This run uses the ASAP7 PDK with modified .lib files. The gates' delay, capacitance and power values were changed, so the results differ from those of the original ASAP7. The other PDK files (.lef, .gds, wire RC) are unchanged.

[src/rtl/tlb_trans_requester_pkg.sv]
`default_nettype none
// ============================================================================
// Module      : tlb_req_pkg
// Description : Shared constants, records and helpers for the TLB
//               translation requester.
// Revision    : 1.0 - initial release
// ============================================================================
package tlb_req_pkg;

    localparam int unsigned c_ADDR_W  = 8;
    localparam int unsigned c_STATE_W = 2;

    localparam logic [c_STATE_W-1:0] c_IDLE = 2'd0;
    localparam logic [c_STATE_W-1:0] c_REQ  = 2'd1;
    localparam logic [c_STATE_W-1:0] c_GAP  = 2'd2;

    // Default-width records; the top re-declares them at its own ADDR_W.
    typedef struct packed {
        logic                spec;
        logic [c_ADDR_W-1:0] vaddr;
    } job_t;

    typedef struct packed {
        logic [c_ADDR_W-1:0] paddr;
        logic [c_ADDR_W-1:0] vaddr;
        logic                hit;
        logic                spec_hit;
        logic                err;
    } resp_t;

    function automatic logic [7:0] sat_inc8(input logic [7:0] v);
        return (v == 8'hFF) ? v : v + 8'd1;
    endfunction

endpackage
`default_nettype wire

[src/rtl/tlb_trans_requester_fifo.sv]
`default_nettype none
// ============================================================================
// Module      : trans_req_fifo
// Description : Synchronous job FIFO; pushes while full and pops while empty
//               are ignored.
// Revision    : 1.0 - initial release
// ============================================================================
module trans_req_fifo #(
    parameter int unsigned DEPTH  = 4,
    parameter int unsigned DATA_W = 9
) (
    input  logic              clk,
    input  logic              rst,
    input  logic              i_push,
    input  logic [DATA_W-1:0] i_data,
    input  logic              i_pop,
    output logic [DATA_W-1:0] o_data,
    output logic              o_full,
    output logic              o_empty
);

    localparam int unsigned      c_PTR_W = $clog2(DEPTH);
    localparam logic [c_PTR_W:0] c_FULL  = (c_PTR_W + 1)'(DEPTH);

    logic [DATA_W-1:0]  r_mem [DEPTH];
    logic [c_PTR_W-1:0] r_wr_ptr;
    logic [c_PTR_W-1:0] r_rd_ptr;
    logic [c_PTR_W:0]   r_count;
    logic               w_do_push;
    logic               w_do_pop;

    assign o_full    = (r_count == c_FULL);
    assign o_empty   = (r_count == '0);
    assign w_do_push = i_push && !o_full;
    assign w_do_pop  = i_pop && !o_empty;
    assign o_data    = r_mem[r_rd_ptr];

    always_ff @(posedge clk) begin
        if (w_do_push) begin
            r_mem[r_wr_ptr] <= i_data;
        end
    end

    // Power-of-two depth lets the pointers wrap naturally.
    always_ff @(posedge clk) begin
        if (rst) begin
            r_wr_ptr <= '0;
            r_rd_ptr <= '0;
            r_count  <= '0;
        end else begin
            if (w_do_push) begin
                r_wr_ptr <= r_wr_ptr + 1'b1;
            end
            if (w_do_pop) begin
                r_rd_ptr <= r_rd_ptr + 1'b1;
            end
            case ({w_do_push, w_do_pop})
                2'b10:   r_count <= r_count + 1'b1;
                2'b01:   r_count <= r_count - 1'b1;
                default: r_count <= r_count;
            endcase
        end
    end

endmodule
`default_nettype wire

[src/rtl/tlb_trans_requester.sv]
`default_nettype none
// ============================================================================
// Module      : tlb_trans_requester
// Description : Queues translation jobs and issues them to the speculative
//               TLB with a hold-until-done handshake, timeout and statistics.
// Revision    : 1.0 - initial release
// ============================================================================
module tlb_trans_requester
    import tlb_req_pkg::*;
#(
    parameter int unsigned FIFO_DEPTH = 4,
    parameter int unsigned TIMEOUT    = 64,
    parameter int unsigned ADDR_W     = c_ADDR_W
) (
    input  logic              clk,
    input  logic              rst,
    input  logic              JOB_VALID,
    output logic              JOB_READY,
    input  logic              JOB_SPEC,
    input  logic [ADDR_W-1:0] JOB_VADDR,
    output logic              TRANS_RQST,
    output logic              SPEC_TLB_RQST,
    output logic [ADDR_W-1:0] VIRT_ADDR_LOOKUP,
    input  logic              DONE_TRANS,
    input  logic              TLB_HIT,
    input  logic              SPEC_HIT,
    input  logic [ADDR_W-1:0] PHY_ADDR_TRANS,
    output logic              RESP_VALID,
    output logic [ADDR_W-1:0] RESP_PADDR,
    output logic [ADDR_W-1:0] RESP_VADDR,
    output logic              RESP_HIT,
    output logic              RESP_SPEC_HIT,
    output logic              RESP_ERR,
    input  logic              STAT_CLR,
    output logic [7:0]        HIT_CNT,
    output logic [7:0]        SPEC_CNT,
    output logic [7:0]        TMO_CNT
);

    localparam int unsigned         c_WAIT_W    = $clog2(TIMEOUT);
    localparam logic [c_WAIT_W-1:0] c_WAIT_LAST = c_WAIT_W'(TIMEOUT - 1);

    typedef struct packed {
        logic              spec;
        logic [ADDR_W-1:0] vaddr;
    } job_rec_t;

    typedef struct packed {
        logic [ADDR_W-1:0] paddr;
        logic [ADDR_W-1:0] vaddr;
        logic              hit;
        logic              spec_hit;
        logic              err;
    } resp_rec_t;

    job_rec_t               w_push_job;
    job_rec_t               w_head_job;
    logic                   w_fifo_full;
    logic                   w_fifo_empty;
    logic                   w_pop;
    logic                   w_in_req;
    logic                   w_hit_evt;
    logic                   w_spec_evt;
    logic                   w_tmo_evt;

    logic [c_STATE_W-1:0]   r_state;
    logic [c_WAIT_W-1:0]    r_wait;
    job_rec_t               r_hold;
    logic                   r_trans_rqst;
    logic                   r_resp_valid;
    resp_rec_t              r_resp;
    logic [7:0]             r_hit_cnt;
    logic [7:0]             r_spec_cnt;
    logic [7:0]             r_tmo_cnt;

    assign w_push_job.spec  = JOB_SPEC;
    assign w_push_job.vaddr = JOB_VADDR;
    assign w_pop            = (r_state == c_IDLE) && !w_fifo_empty;

    trans_req_fifo #(
        .DEPTH  (FIFO_DEPTH),
        .DATA_W (ADDR_W + 1)
    ) u_fifo (
        .clk     (clk),
        .rst     (rst),
        .i_push  (JOB_VALID),
        .i_data  (w_push_job),
        .i_pop   (w_pop),
        .o_data  (w_head_job),
        .o_full  (w_fifo_full),
        .o_empty (w_fifo_empty)
    );

    // Completion beats expiry when both land in the same cycle.
    assign w_in_req   = (r_state == c_REQ);
    assign w_hit_evt  = w_in_req && DONE_TRANS && TLB_HIT;
    assign w_spec_evt = w_in_req && DONE_TRANS && SPEC_HIT;
    assign w_tmo_evt  = w_in_req && !DONE_TRANS && (r_wait == c_WAIT_LAST);

    always_ff @(posedge clk) begin
        if (rst) begin
            r_state      <= c_IDLE;
            r_wait       <= '0;
            r_hold       <= '0;
            r_trans_rqst <= 1'b0;
            r_resp_valid <= 1'b0;
            r_resp       <= '0;
        end else begin
            r_resp_valid <= 1'b0;
            case (r_state)
                c_IDLE: begin
                    if (!w_fifo_empty) begin
                        r_hold       <= w_head_job;
                        r_wait       <= '0;
                        r_trans_rqst <= 1'b1;
                        r_state      <= c_REQ;
                    end
                end
                c_REQ: begin
                    r_wait <= r_wait + 1'b1;
                    if (DONE_TRANS) begin
                        r_resp.paddr    <= PHY_ADDR_TRANS;
                        r_resp.vaddr    <= r_hold.vaddr;
                        r_resp.hit      <= TLB_HIT;
                        r_resp.spec_hit <= SPEC_HIT;
                        r_resp.err      <= 1'b0;
                        r_resp_valid    <= 1'b1;
                        r_trans_rqst    <= 1'b0;
                        r_state         <= c_GAP;
                    end else if (r_wait == c_WAIT_LAST) begin
                        r_resp.paddr    <= '0;
                        r_resp.vaddr    <= r_hold.vaddr;
                        r_resp.hit      <= 1'b0;
                        r_resp.spec_hit <= 1'b0;
                        r_resp.err      <= 1'b1;
                        r_resp_valid    <= 1'b1;
                        r_trans_rqst    <= 1'b0;
                        r_state         <= c_GAP;
                    end
                end
                c_GAP: begin
                    r_state <= c_IDLE;
                end
                default: begin
                    r_trans_rqst <= 1'b0;
                    r_state      <= c_IDLE;
                end
            endcase
        end
    end

    always_ff @(posedge clk) begin
        if (rst || STAT_CLR) begin
            r_hit_cnt  <= '0;
            r_spec_cnt <= '0;
            r_tmo_cnt  <= '0;
        end else begin
            if (w_hit_evt) begin
                r_hit_cnt <= sat_inc8(r_hit_cnt);
            end
            if (w_spec_evt) begin
                r_spec_cnt <= sat_inc8(r_spec_cnt);
            end
            if (w_tmo_evt) begin
                r_tmo_cnt <= sat_inc8(r_tmo_cnt);
            end
        end
    end

    assign JOB_READY        = !w_fifo_full;
    assign TRANS_RQST       = r_trans_rqst;
    assign SPEC_TLB_RQST    = r_trans_rqst && r_hold.spec;
    assign VIRT_ADDR_LOOKUP = r_hold.vaddr;
    assign RESP_VALID       = r_resp_valid;
    assign RESP_PADDR       = r_resp.paddr;
    assign RESP_VADDR       = r_resp.vaddr;
    assign RESP_HIT         = r_resp.hit;
    assign RESP_SPEC_HIT    = r_resp.spec_hit;
    assign RESP_ERR         = r_resp.err;
    assign HIT_CNT          = r_hit_cnt;
    assign SPEC_CNT         = r_spec_cnt;
    assign TMO_CNT          = r_tmo_cnt;

endmodule
`default_nettype wire

[config.mk]
export PLATFORM = asap7
export DESIGN_NAME = tlb_trans_requester
export DESIGN_NICKNAME = d
export VERILOG_FILES = /design/src/rtl/tlb_trans_requester_pkg.sv /design/src/rtl/tlb_trans_requester_fifo.sv /design/src/rtl/tlb_trans_requester.sv
export SDC_FILE = /design/constraint.sdc
export NUM_CORES = 1
export LEC_CHECK = 0
export ABC_AREA = 1
export BC_NLDM_LIB_FILES = /design/modified/asap7sc7p5t_AO_RVT_FF_nldm_211120.lib /design/modified/asap7sc7p5t_INVBUF_RVT_FF_nldm_220122.lib /design/modified/asap7sc7p5t_OA_RVT_FF_nldm_211120.lib /design/modified/asap7sc7p5t_SIMPLE_RVT_FF_nldm_211120.lib /design/modified/asap7sc7p5t_SEQ_RVT_FF_nldm_220123.lib
export BUFFER_PORTS_ARGS = -buffer_cell BUFx2_ASAP7_75t_R
export CORE_ASPECT_RATIO = 0.5
export CORE_MARGIN = 2
export CORE_UTILIZATION = 30
export CORNER = BC
export CTS_CLUSTER_SIZE = 8
export DETAILED_ROUTE_END_ITERATION = 16
export PLACE_DENSITY = 0.5
export SLEW_MARGIN = 20
export SYNTH_ARGS = -nofsm -noshare
export SYNTH_HDL_FRONTEND = slang
export SYNTH_SLANG_ARGS = --single-unit
[constraint.sdc]
# times in ps, capacitances in fF
create_clock -name clk -period 140 [get_ports clk]
set_input_delay 21 -clock clk [delete_from_list [all_inputs] [get_ports clk]]
set_output_delay 21 -clock clk [all_outputs]
set_load 1 [all_outputs]
[asap7_excerpts/config.mk]
# From asap7/config.mk (excerpt)
# A value set with ?= is a default, which the design's own settings replace.
export DONT_USE_CELLS          = *x1p*_ASAP7* *xp*_ASAP7*
export DONT_USE_CELLS          += SDF* ICG*
export MIN_ROUTING_LAYER       ?= M2
export MIN_CLK_ROUTING_LAYER   ?= M4
export MAX_ROUTING_LAYER       ?= M7
[asap7_excerpts/tech.lef]
# From asap7/lef/asap7_tech_1x_201209.lef (excerpt)
LAYER M2
  TYPE ROUTING ;
  DIRECTION HORIZONTAL ;
  WIDTH 0.018 ;
  PITCH 0.045 0.036 ;
END M2
LAYER M3
  TYPE ROUTING ;
  DIRECTION VERTICAL ;
  PITCH 0.036 ;
  WIDTH 0.018 ;
END M3
LAYER M4
  TYPE ROUTING ;
  DIRECTION HORIZONTAL ;
  PITCH 0.048 ;
  WIDTH 0.024 ;
END M4
LAYER M5
  TYPE ROUTING ;
  DIRECTION VERTICAL ;
  PITCH 0.048 ;
  WIDTH 0.024 ;
END M5
LAYER M6
  TYPE ROUTING ;
  DIRECTION HORIZONTAL ;
  PITCH 0.064 ;
  WIDTH 0.032 ;
END M6
LAYER M7
  TYPE ROUTING ;
  DIRECTION VERTICAL ;
  PITCH 0.064 ;
  WIDTH 0.032 ;
  TYPE ROUTING ;
  DIRECTION VERTICAL ;
END M7
# From asap7/lef/asap7sc7p5t_28_R_1x_220121a.lef (excerpt)
SITE asap7sc7p5t
  CLASS CORE ;
  SIZE 0.054 BY 0.270 ;
END asap7sc7p5t
[asap7_excerpts/setRC.tcl]
# From asap7/setRC.tcl (excerpt)
# kohm/um and fF/um, for estimates until the routed wires are extracted.
set_layer_rc -layer M2 -resistance 4.62311E-02 -capacitance 1.84542E-01
set_layer_rc -layer M3 -resistance 3.63251E-02 -capacitance 1.53955E-01
set_layer_rc -layer M4 -resistance 2.03083E-02 -capacitance 1.89434E-01
set_layer_rc -layer M5 -resistance 1.93005E-02 -capacitance 1.71593E-01
set_layer_rc -layer M6 -resistance 1.18619E-02 -capacitance 1.76146E-01
set_layer_rc -layer M7 -resistance 1.25311E-02 -capacitance 1.47030E-01
set_wire_rc -signal -resistance 3.23151E-02 -capacitance 1.73323E-01
set_wire_rc -clock -resistance 5.13971E-02 -capacitance 1.44549E-01
[asap7_excerpts/modified/cells.lib]
/* Modified .lib (not the original ASAP7 values) */
/* An excerpt, not the whole library; the values are the modified ones that the flow read. Cells:
   for some kinds of gate, the type with the most instances after synthesis of run 1. It also covers
   part of the worst setup path after layout of run 1. Delay tables are given for some arcs of that
   path, cut to the rows and columns near its slews and loads. Further tables are examples, with
   their first few index points only. Units and nominal conditions, the same in each file, are given
   once. Other cells, attributes and tables are omitted. */
/* /design/modified/asap7sc7p5t_AO_RVT_FF_nldm_211120.lib (modified) */
library (asap7sc7p5t_AO_RVT_FF_nldm_211120) {
  delay_model : table_lookup;
  capacitive_load_unit (1,ff);
  leakage_power_unit : "1pW";
  time_unit : "1ps";
  voltage_unit : "1V";
  input_threshold_pct_fall : 50;
  input_threshold_pct_rise : 50;
  nom_voltage : 0.77;
  output_threshold_pct_fall : 50;
  output_threshold_pct_rise : 50;
  slew_lower_threshold_pct_fall : 10;
  slew_lower_threshold_pct_rise : 10;
  slew_upper_threshold_pct_fall : 90;
  slew_upper_threshold_pct_rise : 90;
  lu_table_template (delay_template_7x7_x1) {
    variable_1 : input_net_transition;
    variable_2 : total_output_net_capacitance;
  }
  cell (AOI21x1_ASAP7_75t_R) {
    area : 0.11664;
    leakage_power () {
      value : 96.9511;
    }
    pin (Y) {
      direction : output;
      function : "(!A1 * !B) + (!A2 * !B)";
      max_capacitance : 23.04;
      timing () {
        related_pin : "A1";
        timing_sense : negative_unate;
        timing_type : combinational;
        cell_rise (delay_template_7x7_x1) {
          index_1 ("5, 10, 20");
          index_2 ("0.36, 0.72");
          values ( \
            "4.41642, 5.18323", \
            "5.11218, 5.96464", \
            "6.06409, 7.04565" \
          );
        }
      }
    }
    pin (A1) {
      direction : input;
      capacitance : 1.27698;
      rise_capacitance : 1.25998;
      fall_capacitance : 1.27698;
    }
    pin (A2) {
      direction : input;
      capacitance : 1.12246;
      rise_capacitance : 1.12151;
      fall_capacitance : 1.12246;
    }
    pin (B) {
      direction : input;
      capacitance : 1.27887;
      rise_capacitance : 1.27887;
      fall_capacitance : 1.2763;
    }
  }
}
/* /design/modified/asap7sc7p5t_INVBUF_RVT_FF_nldm_220122.lib (modified) */
library (asap7sc7p5t_INVBUF_RVT_FF_nldm_211120) {
  lu_table_template (delay_template_7x7_x1) {
    variable_1 : input_net_transition;
    variable_2 : total_output_net_capacitance;
  }
  cell (BUFx2_ASAP7_75t_R) {
    area : 0.0729;
    leakage_power () {
      value : 114.812;
    }
    pin (Y) {
      direction : output;
      function : "A";
      max_capacitance : 92.16;
    }
    pin (A) {
      direction : input;
      capacitance : 0.600124;
      rise_capacitance : 0.600124;
      fall_capacitance : 0.599774;
    }
  }
  cell (BUFx3_ASAP7_75t_R) {
    area : 0.08748;
    pin (Y) {
      direction : output;
      function : "A";
      max_capacitance : 92.16;
      timing () {
        related_pin : "A";
        timing_sense : positive_unate;
        timing_type : combinational;
        cell_rise (delay_template_7x7_x1) {
          index_1 ("5, 10, 20");
          index_2 ("1.44, 2.88");
          values ( \
            "13.5709, 15.5267", \
            "15.3595, 17.2898", \
            "18.5158, 20.4691" \
          );
        }
      }
    }
    pin (A) {
      direction : input;
      capacitance : 0.721254;
      rise_capacitance : 0.721101;
      fall_capacitance : 0.721254;
    }
  }
  cell (BUFx6f_ASAP7_75t_R) {
    area : 0.1458;
    pin (Y) {
      direction : output;
      function : "A";
      max_capacitance : 184.32;
      timing () {
        related_pin : "A";
        timing_sense : positive_unate;
        timing_type : combinational;
        cell_rise (delay_template_7x7_x1) {
          index_1 ("5, 10, 20, 40");
          index_2 ("2.88, 5.76");
          values ( \
            "13.0801, 15.0676", \
            "14.9236, 16.901", \
            "17.8898, 19.8901", \
            "21.9534, 24.0098" \
          );
        }
        cell_fall (delay_template_7x7_x1) {
          index_1 ("5, 10");
          index_2 ("2.88, 5.76");
          values ( \
            "13.6447, 15.5528", \
            "15.6372, 17.5314" \
          );
        }
      }
    }
    pin (A) {
      direction : input;
      capacitance : 1.38649;
      rise_capacitance : 1.38649;
      fall_capacitance : 1.3828;
    }
  }
  cell (INVx1_ASAP7_75t_R) {
    area : 0.04374;
    leakage_power () {
      value : 33.2685;
    }
    pin (Y) {
      direction : output;
      function : "!A";
      max_capacitance : 46.08;
    }
    pin (A) {
      direction : input;
      capacitance : 0.779436;
      rise_capacitance : 0.779393;
      fall_capacitance : 0.779436;
    }
  }
  cell (INVx4_ASAP7_75t_R) {
    area : 0.08748;
    pin (Y) {
      direction : output;
      function : "!A";
      max_capacitance : 184.32;
      timing () {
        related_pin : "A";
        timing_sense : negative_unate;
        timing_type : combinational;
        cell_fall (delay_template_7x7_x1) {
          index_1 ("5, 10");
          index_2 ("2.88, 5.76");
          values ( \
            "4.47771, 6.18432", \
            "5.55977, 7.67401" \
          );
        }
      }
    }
    pin (A) {
      direction : input;
      capacitance : 2.95636;
      rise_capacitance : 2.95636;
      fall_capacitance : 2.95216;
    }
  }
}
/* /design/modified/asap7sc7p5t_OA_RVT_FF_nldm_211120.lib (modified) */
library (asap7sc7p5t_OA_RVT_FF_nldm_211120) {
  lu_table_template (delay_template_7x7_x1) {
    variable_1 : input_net_transition;
    variable_2 : total_output_net_capacitance;
  }
  power_lut_template (power_template_7x7_x1) {
    variable_1 : input_transition_time;
    variable_2 : total_output_net_capacitance;
  }
  cell (OA21x2_ASAP7_75t_R) {
    area : 0.10206;
    leakage_power () {
      value : 206.004;
    }
    pin (Y) {
      direction : output;
      function : "(A1 * B) + (A2 * B)";
      max_capacitance : 92.16;
      timing () {
        related_pin : "A1";
        timing_sense : positive_unate;
        timing_type : combinational;
        cell_rise (delay_template_7x7_x1) {
          index_1 ("5, 10, 20");
          index_2 ("1.44, 2.88, 5.76");
          values ( \
            "10.4149, 12.1, 14.9864", \
            "11.388, 13.0735, 15.9577", \
            "13.2539, 14.922, 17.8003" \
          );
        }
      }
      internal_power () {
        related_pin : "B";
        when : "(!A1 * A2)";
        rise_power (power_template_7x7_x1) {
          index_1 ("5, 10");
          index_2 ("1.44, 2.88");
          values ( \
            "0.185724, 0.194319", \
            "0.180677, 0.188702" \
          );
        }
      }
    }
    pin (A1) {
      direction : input;
      capacitance : 0.568888;
      rise_capacitance : 0.56131;
      fall_capacitance : 0.568888;
    }
    pin (A2) {
      direction : input;
      capacitance : 0.596611;
      rise_capacitance : 0.596611;
      fall_capacitance : 0.596547;
    }
    pin (B) {
      direction : input;
      capacitance : 0.585415;
      rise_capacitance : 0.585415;
      fall_capacitance : 0.578912;
    }
  }
}
/* /design/modified/asap7sc7p5t_SIMPLE_RVT_FF_nldm_211120.lib (modified) */
library (asap7sc7p5t_SIMPLE_RVT_FF_nldm_250407) {
  lu_table_template (delay_template_7x7) {
    variable_1 : input_net_transition;
    variable_2 : total_output_net_capacitance;
  }
  power_lut_template (power_template_7x7) {
    variable_1 : input_transition_time;
    variable_2 : total_output_net_capacitance;
  }
  cell (AND3x1_ASAP7_75t_R) {
    area : 0.08748;
    cell_leakage_power : 99.9476;
    leakage_power () {
      value : 99.9476;
    }
    pin (Y) {
      direction : output;
      function : "(A * B * C)";
      max_capacitance : 46.08;
      timing () {
        related_pin : "A";
        timing_sense : positive_unate;
        timing_type : combinational;
        cell_rise (delay_template_7x7) {
          index_1 ("5, 10");
          index_2 ("0.72, 1.44, 2.88");
          values ( \
            "17.1568, 19.9452, 24.7066", \
            "18.5246, 21.2975, 26.0515" \
          );
        }
      }
    }
    pin (A) {
      direction : input;
      capacitance : 0.868918;
      rise_capacitance : 0.867721;
      fall_capacitance : 0.868918;
    }
    pin (B) {
      direction : input;
      capacitance : 0.814555;
      rise_capacitance : 0.814555;
      fall_capacitance : 0.799697;
    }
    pin (C) {
      direction : input;
      capacitance : 0.858405;
      rise_capacitance : 0.858405;
      fall_capacitance : 0.842526;
    }
  }
  cell (NAND2x1_ASAP7_75t_R) {
    area : 0.08748;
    cell_leakage_power : 86.8971;
    leakage_power () {
      value : 86.8971;
    }
    pin (Y) {
      direction : output;
      function : "(!A) + (!B)";
      max_capacitance : 46.08;
      timing () {
        related_pin : "B";
        timing_sense : negative_unate;
        timing_type : combinational;
        cell_rise (delay_template_7x7) {
          index_1 ("5, 10");
          index_2 ("0.72, 1.44, 2.88");
          values ( \
            "4.92139, 6.56655, 9.69899", \
            "6.16506, 7.83395, 10.9733" \
          );
        }
      }
      internal_power () {
        related_pin : "B";
        rise_power (power_template_7x7) {
          index_1 ("5, 10");
          index_2 ("0.72, 1.44");
          values ( \
            "0.253812, 0.277499", \
            "0.231492, 0.252042" \
          );
        }
      }
    }
    pin (A) {
      direction : input;
      capacitance : 1.3703;
      rise_capacitance : 1.3703;
      fall_capacitance : 1.32754;
    }
    pin (B) {
      direction : input;
      capacitance : 1.3723;
      rise_capacitance : 1.37025;
      fall_capacitance : 1.3723;
    }
  }
  cell (NAND2x2_ASAP7_75t_R) {
    area : 0.1458;
    pin (Y) {
      direction : output;
      function : "(!A) + (!B)";
      max_capacitance : 92.16;
      timing () {
        related_pin : "A";
        timing_sense : negative_unate;
        timing_type : combinational;
        cell_rise (delay_template_7x7) {
          index_1 ("10, 20, 40, 80");
          index_2 ("1.44, 2.88");
          values ( \
            "7.38541, 8.98902", \
            "9.65791, 11.5774", \
            "12.9381, 15.4067", \
            "17.7601, 20.9743" \
          );
        }
      }
    }
    pin (A) {
      direction : input;
      capacitance : 2.66584;
      rise_capacitance : 2.66584;
      fall_capacitance : 2.58596;
    }
    pin (B) {
      direction : input;
      capacitance : 2.82164;
      rise_capacitance : 2.8168;
      fall_capacitance : 2.82164;
    }
  }
  cell (NOR2x1_ASAP7_75t_R) {
    area : 0.08748;
    cell_leakage_power : 61.011;
    leakage_power () {
      value : 61.011;
    }
    pin (Y) {
      direction : output;
      function : "(!A * !B)";
      max_capacitance : 46.08;
      timing () {
        related_pin : "A";
        timing_sense : negative_unate;
        timing_type : combinational;
        cell_rise (delay_template_7x7) {
          index_1 ("5, 10, 20");
          index_2 ("0.72, 1.44");
          values ( \
            "6.10934, 7.81028", \
            "7.20671, 8.96194", \
            "8.62048, 10.7132" \
          );
        }
      }
    }
    pin (A) {
      direction : input;
      capacitance : 1.28554;
      rise_capacitance : 1.24225;
      fall_capacitance : 1.28554;
    }
    pin (B) {
      direction : input;
      capacitance : 1.30294;
      rise_capacitance : 1.30294;
      fall_capacitance : 1.30063;
    }
  }
  cell (OR2x2_ASAP7_75t_R) {
    area : 0.08748;
    cell_leakage_power : 226.414;
    leakage_power () {
      value : 226.414;
    }
    pin (Y) {
      direction : output;
      function : "(A) + (B)";
      max_capacitance : 92.16;
      timing () {
        related_pin : "A";
        timing_sense : positive_unate;
        timing_type : combinational;
        cell_rise (delay_template_7x7) {
          index_1 ("5, 10, 20");
          index_2 ("1.44, 2.88, 5.76");
          values ( \
            "10.4271, 12.1465, 15.1775", \
            "11.5664, 13.2813, 16.318", \
            "13.7137, 15.4286, 18.4572" \
          );
        }
      }
    }
    pin (A) {
      direction : input;
      capacitance : 0.665978;
      rise_capacitance : 0.651353;
      fall_capacitance : 0.665978;
    }
    pin (B) {
      direction : input;
      capacitance : 0.663569;
      rise_capacitance : 0.663569;
      fall_capacitance : 0.662906;
    }
  }
  cell (XOR2x2_ASAP7_75t_R) {
    area : 0.16038;
    cell_leakage_power : 274.433;
    leakage_power () {
      value : 274.433;
    }
    pin (Y) {
      direction : output;
      function : "(A * !B) + (!A * B)";
      max_capacitance : 92.16;
      timing () {
        related_pin : "A";
        timing_sense : non_unate;
        timing_type : combinational;
        cell_rise (delay_template_7x7) {
          index_1 ("5, 10");
          index_2 ("1.44, 2.88, 5.76");
          values ( \
            "27.6957, 30.7953, 36.0718", \
            "29.4549, 32.5595, 37.8349" \
          );
        }
      }
    }
    pin (A) {
      direction : input;
      capacitance : 1.21491;
      rise_capacitance : 1.12084;
      fall_capacitance : 1.21491;
    }
    pin (B) {
      direction : input;
      capacitance : 1.31972;
      rise_capacitance : 1.31972;
      fall_capacitance : 1.31174;
    }
  }
}
/* /design/modified/asap7sc7p5t_SEQ_RVT_FF_nldm_220123.lib (modified) */
library (asap7sc7p5t_SEQ_RVT_FF_nldm_220123) {
  lu_table_template (delay_template_7x7) {
    variable_1 : input_net_transition;
    variable_2 : total_output_net_capacitance;
  }
  power_lut_template (passive_power_template_7x1) {
    variable_1 : input_transition_time;
  }
  cell (DFFHQNx1_ASAP7_75t_R) {
    area : 0.2916;
    leakage_power () {
      value : 269.749;
    }
    pin (QN) {
      direction : output;
      function : "IQN";
      max_capacitance : 46.08;
      timing () {
        related_pin : "CLK";
        timing_sense : non_unate;
        timing_type : rising_edge;
        cell_fall (delay_template_7x7) {
          index_1 ("10, 20");
          index_2 ("1.44, 2.88, 5.76");
          values ( \
            "31.7195, 36.6307, 44.1609", \
            "34.0281, 38.9342, 46.4668" \
          );
        }
      }
    }
    pin (CLK) {
      direction : input;
      capacitance : 0.51157;
      rise_capacitance : 0.5071;
      fall_capacitance : 0.51157;
      internal_power () {
        when : "(!D * !QN)";
        fall_power (passive_power_template_7x1) {
          index_1 ("5, 10");
          values ( \
            "0.671543, 0.666122" \
          );
        }
      }
    }
    pin (D) {
      direction : input;
      capacitance : 0.608923;
      rise_capacitance : 0.608923;
      fall_capacitance : 0.606871;
    }
    ff (IQN,IQNN) {
      clocked_on : "CLK";
      next_state : "!D";
    }
  }
}
(results with the modified .lib)
[The excerpt's cells in the synthesized netlist of run 1]
Instances and area
  INVx1: count 106, total area 4.636 um^2
  DFFHQNx1: count 105, total area 30.618 um^2
  NAND2x1: count 75, total area 6.561 um^2
  OA21x2: count 63, total area 6.430 um^2
  AOI21x1: count 52, total area 6.065 um^2
  NOR2x1: count 45, total area 3.937 um^2
  BUFx2: count 24, total area 1.750 um^2
  AND3x1: count 10, total area 0.875 um^2
  OR2x2: count 6, total area 0.525 um^2
  XOR2x2: count 4, total area 0.642 um^2
  BUFx6f: count 4, total area 0.583 um^2
  NAND2x2: count 3, total area 0.437 um^2
  BUFx3: count 2, total area 0.175 um^2
  types not in the excerpt (16): count 112, total area 12.058 um^2
  all cells: count 611, total area 75.291 um^2

[Cell delays on the worst setup path of the routed design of run 1]
Loads are pin plus wire capacitance. Wire resistance can move a delay away from a plain table lookup.
Start of the path
  kind: reg2out
  clock arrival at the launching flip-flop: 51.6 ps
Arcs
  DFFHQNx1: arc CLK to QN, transitions rise to fall, wire delay to the input 0.0 ps, slew at the input 17.6 ps, fanout 2, load capacitance 3.51 fF, arc delay 39.9 ps
  NAND2x2: arc A to Y, transitions fall to rise, wire delay to the input 0.3 ps, slew at the input 24.2 ps, fanout 2, load capacitance 2.26 fF, arc delay 11.5 ps
  BUFx6f: arc A to Y, transitions rise to rise, wire delay to the input 0.1 ps, slew at the input 12.3 ps, fanout 2, load capacitance 4.00 fF, arc delay 16.2 ps
  INVx4: arc A to Y, transitions rise to fall, wire delay to the input 0.4 ps, slew at the input 8.9 ps, fanout 2, load capacitance 2.41 fF, arc delay 4.9 ps
  BUFx6f: arc A to Y, transitions fall to fall, wire delay to the input 0.2 ps, slew at the input 5.5 ps, fanout 1, load capacitance 1.64 fF, arc delay 13.0 ps
  NAND2x1: arc B to Y, transitions fall to rise, wire delay to the input 0.2 ps, slew at the input 5.5 ps, fanout 1, load capacitance 0.85 fF, arc delay 5.3 ps
  BUFx3: arc A to Y, transitions rise to rise, wire delay to the input 0.1 ps, slew at the input 8.2 ps, fanout 1, load capacitance 1.17 fF, arc delay 14.3 ps
At the end point
  arrival time: 158.2 ps
  data required time: 119.0 ps
  path slack: -39.2 ps

(results with the modified .lib)
==> impl_metrics.py, run 1 <==
metrics = {
    "run_status": {
        "outcome": "complete, but fails checks",
        "violations": "negative setup slack",
    },
    "floorplanning": {
        "dieArea_um2": 401,
        "fp.dieW_um": 26.4,
        "start_util_pct": 31.3,
        "coreArea_um2": 241,
        "die_h_um": 15.2,
        "io_pins": 79,
        "rows": 40,
    },
    "power_and_ir_drop": {
        "swShare_pct": 35.6,
        "vdd_drop_max_v": 0.0149,
        "leakagePower_uw": 0.106,
        "p_per_area_nw_per_um2": 46200,
        "comb_power_share_pct": 46.3,
        "switching_power_uw": 1690,
        "power.share.sequential_pct": 35.3,
        "p_clk_share_pct": 18.4,
        "p_int_uw": 3070,
    },
    "routing": {
        "postRouteAntennaNets": 0,
        "drc": 0,
        "vias": 5748,
        "via_per_inst": 6.17,
        "drt-initial-drc-count": 84,
        "routed_wl_um": 1730,
        "wl_m3_um": 846,
        "m2_length_um": 713,
        "route.detailed.wl_per_inst_um": 1.86,
        "dr_wl_m4_um": 78,
        "drtPass1Iterations": 3,
    },
    "final_layout": {
        "area_delta_synth_final_pct": 36.9,
        "drive_gt1_share_pct": 50.7,
        "nNetsFinal": 871,
        "nFillCells": 1265,
        "regArea_um2": 30.7,
        "multiInputGateArea_um2": 39.0,
        "fin_util_pct": 42.8,
        "num_antenna_cells": 0,
        "final_cell_area_um2": 103,
    },
    "critical_path": {
        "crit_chain": "NAND2x2 > BUFx6f > INVx4 > BUFx6f > NAND2x1 > BUFx3",
        "cpMaxStageDelayCell": "DFFHQNx1",
        "worstPathRequired_ps": 119,
        "worstPathMaxFanout": 2,
        "path_common_cell": "BUFx6f",
        "critPathTopFamily": "buffers and inverters",
        "critical_path_buf_inv_count": 4,
        "cp_data_arrival_time_ps": 158,
        "cpPeakStageDelay_ps": 40,
        "crit_path_start_kind": "flop",
        "endpoint_kind": "output pin",
        "crit_type": "flop to output pin",
    },
    "sta": {
        "setup_tns_ps": -1154,
        "fin_hold_ws_ps": 4.32,
        "slew_viol_final": 0,
        "setup_viol": 88,
        "rsz0062_at_grt": "yes",
        "min_period_ps": 179,
        "max_slew_margin_pct": 78.1,
        "setup_ws_ps": -39.2,
        "period_share_pct": 128,
        "fmax_ghz": 5.58,
        "hold_viol": 0,
        "skew_ps": 4.48,
        "worst_pin_slew_ps": 70.0,
    },
    "logic_synthesis": {
        "synth.largest_area_cell": "DFFHQNx1",
        "async_reset_ff_share_pct": 0,
        "yosysWarnings": 1,
        "syn_area_um2": 75.3,
        "ys_seq_area_share_pct": 40.7,
        "synth_commonest_cells": "INVx1, DFFHQNx1, NAND2x1",
        "postSynthAreaPerCell_um2": 0.123,
        "yosys.area.top_type_share_pct": 40.7,
        "yosys-top-cells-area": "DFFHQNx1, NAND2x1, OA21x2",
        "syn_nets": 635,
        "yosysUniqueCellTypes": 29,
        "ys_ff_latch": 105,
        "synth_flop_cell": "DFFHQNx1",
        "syn_inst": 611,
        "yosysMostFrequentCell": "INVx1",
    },
    "placed_design": {
        "hpwl_um": 1240,
        "port-buffer-count": 78,
        "place_congestion": 0.533,
        "placed_cell_area_um2": 87.3,
    },
    "global_route": {
        "first_global_vias": 5443,
        "grt_max_degree": 19,
        "grt_pass1_wl_um": 2690,
        "grt_usage_pct": 5.24,
        "overflow": 0,
    },
    "clock_network": {
        "cts_root_buffer": "BUFx8",
        "cts.sinks": 105,
        "cts_max_level": 3,
        "cts_buffer_depth": 2,
        "cts.clk_slew.worst_paths_ps": 18,
        "numCtsBuffers": 9,
        "cts_tree": "done",
        "clkLatencyLatePin_ps": 54,
    },
    "run": {
        "max_cap_violations": 0,
    },
    "hold_path": {
        "hp-class": "input pin to flop",
    },
}
-- sequential cells by signal, summed over array words and instances, names as in the netlist, 2 cells and up --
signal and count:
u_fifo.r_count 3, u_fifo.r_mem 36, u_fifo.r_wr_ptr 2, SPEC_CNT 8, HIT_CNT 8, RESP_VADDR 8
VIRT_ADDR_LOOKUP 8, r_state 2, u_fifo.r_rd_ptr 2, r_wait 6, RESP_PADDR 8, TMO_CNT 8
-- power groups by stage --
stage / clock network (uW) / registers (uW) / logic (uW)
after CTS: 896 / 1680 / 2100
final: 876 / 1680 / 2200
after floorplan: 0 / 1690 / 1480
after global placement: 0 / 1720 / 1790
after detailed placement: 0 / 1720 / 1800
after global routing: 930 / 1690 / 2300
-- routing by layer --
layer | up-vias | GRT usage, % | part of all wire, %
M6 | 0 | 0 | 0
M7 | - | 0 | 0
M5 | 0 | 1.83 | 5.4
M2 | 3088 | 11.1 | 41
M4 | 73 | 1.82 | 4.5
M1 | 2408 | - | -
M3 | 179 | 10.7 | 49
-- through the flow --
stage	std cells	total power [uW]	setup slack [ps]
final	932	4760	-39.2
after CTS	908	4670	-43.9
after detailed placement	801	3510	-14.1
after floorplan	611	3170	-21.9
after global placement	801	3510	-13.2
after global routing	932	4920	-47.1
-- tightest hold or removal path: cells and delay by family --
kind                   cells  cell delay [ps]
AO/OA/AOI/OAI              1                6
AND/OR/NAND/NOR            1                7
buffers and inverters      2               31
-- path summary, 6_finish.rpt --
path / end / depth (start not counted) / from / slack [ps]
setup / recovery: JOB_READY / 6 / u_fifo.r_count[1] / -39
hold / removal: TMO_CNT[7] / 4 / STAT_CLR / 4
setup reg to reg: VIRT_ADDR_LOOKUP[1] / 9 / u_fifo.r_count[1] / -30
hold reg to reg: u_fifo.r_mem[3][6] / 2 / u_fifo.r_mem[3][6] / 35
-- cells by family after synthesis --
group                     after synthesis  synth area share, %
AOI/OAI and AO/OA                     206                 29.0
xor gates and xnor gates                4                0.852
buffers and inverters                 141                 10.5
DFF                                   105                 40.7
and+or+nand+nor                       155                 19.0
-- layout by cell type, fill, tap and decap left out, types with 2 or more instances in the layout --
cell type       n
BUFx3         147
DFFHQNx1       97
BUFx2          77
INVx1          74
NAND2x1        64
OA21x2         64
AOI21x1        52
AO21x1         48
NOR2x1         39
BUFx6f         30
INVx2          28
OAI21x1        27
NAND2x2        18
AND3x1         10
NOR2x2          9
BUFx8           9
DFFHQNx2        8
AO21x2          8
OR2x2           6
INVx4           5
INVx3           4
NOR3x2          4
OR3x1           4
XOR2x2          4
OR4x1           3
OA211x2         3
OA22x2          3
CKINVDCx5p33    2
-- what timing repair did --
item                                    CTS  global route
pin swaps                                30            36
hold endpoints to repair                 44             0
gates cloned                              5             1
hold buffers                             34             0
endpoints found under the setup margin   95           129
gates resized for setup                  76            42
setup buffers                            55            24
-- area by class of cell --
type                       instances  area share [%]
clock inverter                     5           0.849
sequential                       105            29.8
multi-input combinational        370            37.8
timing repair buffer             253            22.1
clock buffer                      11            1.91
inverter                         108            5.21
tap                               80            2.26
Power figures use the tool's default switching activity.
==> inputs of run 2 (changes only) <==
- GPL_TIMING_DRIVEN: not set -> 0
(results with the modified .lib)
==> run 2 against run 1 <==
The run still ends with negative setup slack unresolved; clock-buffer cell count is the same; largest cell class unchanged; first-iteration DRC count shrank 3.6%; critical endpoint is now u_fifo.r_mem[2][4]; clock skew is 0.83 ps lower; critical path type is now flop to flop; via count fell by 1.3%; worst setup slack better by 17 ps; power fell by 1.4%.
==> impl_metrics.py, run 2 (same netlist as run 1, synthesis figures left out) <==
metrics = {
    "clock_network": {
        "cts.sinks": 105,
        "cts_max_level": 3,
        "cts.clk_slew.worst_paths_ps": 18,
        "numCtsBuffers": 9,
        "cts_tree": "done",
        "cts_buffer_depth": 2,
        "clkLatencyLatePin_ps": 53,
        "cts_root_buffer": "BUFx8",
    },
    "sta": {
        "fin_hold_ws_ps": 3.61,
        "max_slew_margin_pct": 80.8,
        "rsz0062_at_grt": "yes",
        "hold_viol": 0,
        "setup_ws_ps": -22.1,
        "slew_viol_final": 0,
        "period_share_pct": 116,
        "fmax_ghz": 6.17,
        "setup_viol": 69,
        "min_period_ps": 162,
        "skew_ps": 3.66,
        "worst_pin_slew_ps": 61.4,
    },
    "critical_path": {
        "crit_chain": "NAND2x2 > OAI21x1 > BUFx6f > NOR2x2 > NAND2x2 > BUFx6f > NAND2x1 > OA21x2",
        "crit_start": "u_fifo.r_count[1]",
        "cpMaxStageDelayCell": "DFFHQNx2",
        "r2r_start": "u_fifo.r_count[1]",
        "crit_path_start_kind": "flop",
        "endpoint_kind": "flop",
        "worstPathRequired_ps": 186,
        "cpPeakStageDelay_ps": 42,
        "crit_type": "flop to flop",
        "worstPathMaxFanout": 5,
        "cp_data_arrival_time_ps": 208,
    },
    "final_layout": {
        "regMostFlops": "u_fifo.r_mem",
        "largest_reg_flops": 36,
        "nNetsFinal": 845,
        "most-common-layout-cells": "BUFx3, DFFHQNx1, BUFx2",
        "layout_commonest_cell": "BUFx3",
        "nFillCells": 1260,
        "drive_gt1_share_pct": 49.8,
        "num_antenna_cells": 0,
        "area_delta_synth_final_pct": 33.3,
        "final_cell_area_um2": 100,
    },
    "placed_design": {
        "place_congestion": 0.534,
        "port-buffer-count": 77,
        "placed_cell_area_um2": 84.3,
        "hpwl_um": 1240,
    },
    "global_route": {
        "first_global_vias": 5260,
        "grt_pass1_wl_um": 2710,
        "grt_max_degree": 19,
        "grt_usage_pct": 5.35,
        "overflow": 0,
    },
    "hold_path": {
        "min_from": "SPEC_HIT",
        "hp-class": "input pin to flop",
    },
    "floorplanning": {
        "dieArea_um2": 401,
        "io_pins": 79,
        "fp.dieW_um": 26.4,
        "die_h_um": 15.2,
        "coreArea_um2": 241,
        "start_util_pct": 31.3,
        "rows": 40,
    },
    "routing": {
        "route.detailed.wl_per_inst_um": 1.93,
        "drc": 0,
        "vias": 5672,
        "routed_wl_um": 1750,
        "postRouteAntennaNets": 0,
        "drt-initial-drc-count": 81,
        "drtPass1Iterations": 2,
        "m2_length_um": 738,
        "wl_m3_um": 835,
        "via_per_inst": 6.26,
        "dr_wl_m4_um": 92,
    },
    "power_and_ir_drop": {
        "vdd_drop_max_v": 0.0130,
        "p_per_area_nw_per_um2": 46800,
        "leakagePower_uw": 0.102,
    },
    "run_status": {
        "outcome": "complete, but fails checks",
        "violations": "negative setup slack",
    },
    "run": {
        "max_cap_violations": 0,
    },
}
-- run 2: metrics by stage --
stage	util (%)	TNS, ps	setup WS, ps	instances	power [uW]
finish	41.7	-741	-22.1	906	4690
global route	41.7	-1185	-26.2	906	4860
CTS	40.3	-605	-22.7	883	4600
detailed placement	35.0	-1733	-34.4	768	3490
global placement	35.0	-1773	-35.7	768	3480
floorplan	-	-655	-21.9	611	3170
-- run 2: critical path: cells and delay by family (launching register included) --
family / cells / cell delay [ps]
simple gates: 4 / 47
compound gates: 2 / 23
flops: 1 / 42
buf+inv: 2 / 39
-- run 2: what timing repair did --
action                                  4_1_cts  5_1_grt
gates resized for setup                      92       43
setup buffers                                64       25
endpoints found under the setup margin      132      131
cloned                                        5        1
hold buffers                                 36        1
pin swaps                                    29       19
hold endpoints to repair                     50        1
-- run 2: final timing paths --
path,end,slack [ps],cells past startpoint
min reg2reg,u_fifo.r_mem[3][6],35,2
max,u_fifo.r_mem[2][4],-22,8
max reg2reg,u_fifo.r_mem[2][4],-22,8
min,SPEC_CNT[5],4,6
-- run 2: final cells by class --
type,instances,area [um^2],share of cell area [%]
Buffer,24,2.92,2.91
Timing Repair Buffer,208,18.4,18.3
Clock buffer,11,1.97,1.96
Inverter,108,5.31,5.29
Tap cell,80,2.33,2.32
Multi-Input combinational cell,365,38.2,38.1
Sequential cell,105,30.8,30.7
Clock inverter,5,0.394,0.392
-- run 2: routing by layer --
layer | global-route usage [%] | share of wire (%) | vias up
M5 | 1.90 | 4.6 | 0
M4 | 1.87 | 5.3 | 72
M1 | - | - | 2351
M6 | 0 | 0 | 0
M3 | 10.7 | 48 | 204
M2 | 11.6 | 42 | 3045
M7 | 0 | 0 | -
-- run 2: power breakdown --
group	switching, uW	internal, uW	total (uW)
Sequential	179	1480	1650
Combinational	1060	1120	2180
Clock	423	432	855
Total	1660	3030	4690
==> inputs of run 3 (changes only) <==
- PLACE_DENSITY: 0.5 -> not set
(results with the modified .lib)
==> run 3 against run 2 <==
The flow still finishes with violations (negative setup slack); critical path depth down 1; critical endpoint is now u_fifo.r_mem[1][1]; final area up 0.29%; non-clock buffer count down 1; clock-buffer cell count up 1; via count up 1.2%.
==> impl_metrics.py, run 3 (same netlist as run 1, synthesis figures left out) <==
metrics = {
    "sta": {
        "fmax_ghz": 6.18,
        "fin_hold_ws_ps": 7.12,
        "skew_ps": 4.43,
        "min_period_ps": 162,
        "period_share_pct": 116,
        "slew_viol_final": 0,
        "rsz0062_at_grt": "yes",
        "hold_viol": 0,
        "worst_pin_slew_ps": 61.5,
        "setup_viol": 77,
        "setup_ws_ps": -21.8,
        "max_slew_margin_pct": 80.8,
    },
    "floorplanning": {
        "coreArea_um2": 241,
        "dieArea_um2": 401,
        "io_pins": 79,
        "rows": 40,
        "die_h_um": 15.2,
        "start_util_pct": 31.3,
        "fp.dieW_um": 26.4,
    },
    "clock_network": {
        "cts.clk_slew.worst_paths_ps": 19,
        "numCtsBuffers": 9,
        "cts.sinks": 105,
        "cts_tree": "done",
        "clkLatencyLatePin_ps": 53,
        "cts_max_level": 3,
        "cts_buffer_depth": 2,
        "cts_root_buffer": "BUFx8",
    },
    "final_layout": {
        "nNetsFinal": 847,
        "regMostFlops": "u_fifo.r_mem",
        "largest_reg_flops": 36,
        "num_antenna_cells": 0,
        "drive_gt1_share_pct": 50.0,
        "area_delta_synth_final_pct": 33.7,
        "most-common-layout-cells": "BUFx3, BUFx2, DFFHQNx1",
        "layout_commonest_cell": "BUFx3",
    },
    "critical_path": {
        "cp_data_arrival_time_ps": 207,
        "worstPathRequired_ps": 185,
        "worstPathMaxFanout": 6,
        "endpoint_kind": "flop",
        "rrSetupSlack_ps": -22,
        "crit_type": "flop to flop",
        "crit_path_start_kind": "flop",
    },
    "global_route": {
        "overflow": 0,
        "grt_max_degree": 19,
        "grt_usage_pct": 5.22,
        "first_global_vias": 5380,
        "grt_pass1_wl_um": 2710,
    },
    "routing": {
        "drt-initial-drc-count": 81,
        "vias": 5741,
        "routed_wl_um": 1740,
        "drtPass1Iterations": 4,
        "route.detailed.wl_per_inst_um": 1.92,
        "postRouteAntennaNets": 0,
        "via_per_inst": 6.32,
        "drc": 0,
    },
    "placed_design": {
        "port-buffer-count": 77,
        "pre_cts_ws_ps": -32.6,
        "place_congestion": 0.542,
        "hpwl_um": 1220,
    },
    "run_status": {
        "violations": "negative setup slack",
        "outcome": "complete, but fails checks",
    },
    "power_and_ir_drop": {
        "comb_power_share_pct": 46.9,
        "vdd_drop_max_v": 0.0142,
        "p_per_area_nw_per_um2": 47100,
        "swShare_pct": 35.4,
        "p_int_uw": 3060,
        "power.share.sequential_pct": 34.9,
        "p_clk_share_pct": 18.2,
        "leakagePower_uw": 0.101,
        "switching_power_uw": 1680,
    },
    "run": {
        "max_cap_violations": 0,
    },
    "hold_path": {
        "hp-class": "input pin to flop",
    },
}
-- run 3: cell count changes in the layout (fill, tap and decap cells not counted), sizes merged --
cell	before	now
INV	113	111
CKINVDC	0	1
NAND2	78	81
-- run 3: per-layer routing --
layer	track usage, %	part of all wire [%]	vias up	routed length (um)
M7	0	0	-	0
M6	0	0	0	0
M5	1.92	5.2	0	91
M4	1.57	4.7	74	82
M3	10.5	49	191	852
M2	11.4	41	3118	714
M1	-	-	2358	-
-- run 3: through the flow --
step | setup TNS [ps] | instance area (um^2) | util (%) | std cells | total power, uW
after floorplan | -655 | 76.4 | - | 611 | 3170
after global placement | -1603 | 84.3 | 35.0 | 768 | 3460
after detailed placement | -1615 | 84.3 | 35.0 | 768 | 3470
after CTS | -793 | 96.7 | 40.1 | 877 | 4600
after global routing | -1152 | 101 | 41.8 | 908 | 4900
final | -734 | 101 | 41.8 | 908 | 4740
-- run 3: worst paths after layout --
check,startpoint,endpoint,depth (start not counted)
worst min-delay path,SPEC_HIT,SPEC_CNT[5],6
worst min register to register,HIT_CNT[1],HIT_CNT[1],1
worst max-delay path,u_fifo.r_count[0],u_fifo.r_mem[1][1],7
worst max register to register,u_fifo.r_count[0],u_fifo.r_mem[1][1],7
-- run 3: power groups by stage --
stage	combinational [uW]	clock [uW]	sequential, uW
2_1_floorplan	1480	0	1690
3_3_place_gp	1760	0	1710
3_5_place_dp	1770	0	1710
4_1_cts	2060	874	1660
5_1_grt	2320	903	1670
6_report	2220	861	1660
-- run 3: layout make-up --
type                            count  area (um^2)
Buffer                             27         3.12
Clock buffer                       12         2.04
Clock inverter                      4        0.554
Fill cell                        1192          140
Inverter                          108         5.32
Multi-Input combinational cell    368         38.7
Sequential cell                   105         30.8
Tap cell                           80         2.33
Timing Repair Buffer              204         17.8
-- run 3: what timing repair did --
| item | 4_1_cts | 5_1_grt |
|---|---|---|
| gates resized for setup | 93 | 37 |
| gates cloned | 6 | 3 |
| hold endpoints to repair | 49 | 0 |
| pin swaps | 27 | 27 |
| setup endpoints to repair | 129 | 134 |
| hold buffers | 38 | 0 |
| setup buffers | 55 | 29 |
-- run 3: worst max-delay path: stages, from the launching register on --
cell and delay, ps:
DFFHQNx2 41, NAND2x2 10, OAI21x1 17, NOR2x2 14, BUFx12f 19, NAND2x2 16, BUFx12f 21, AO21x2 11
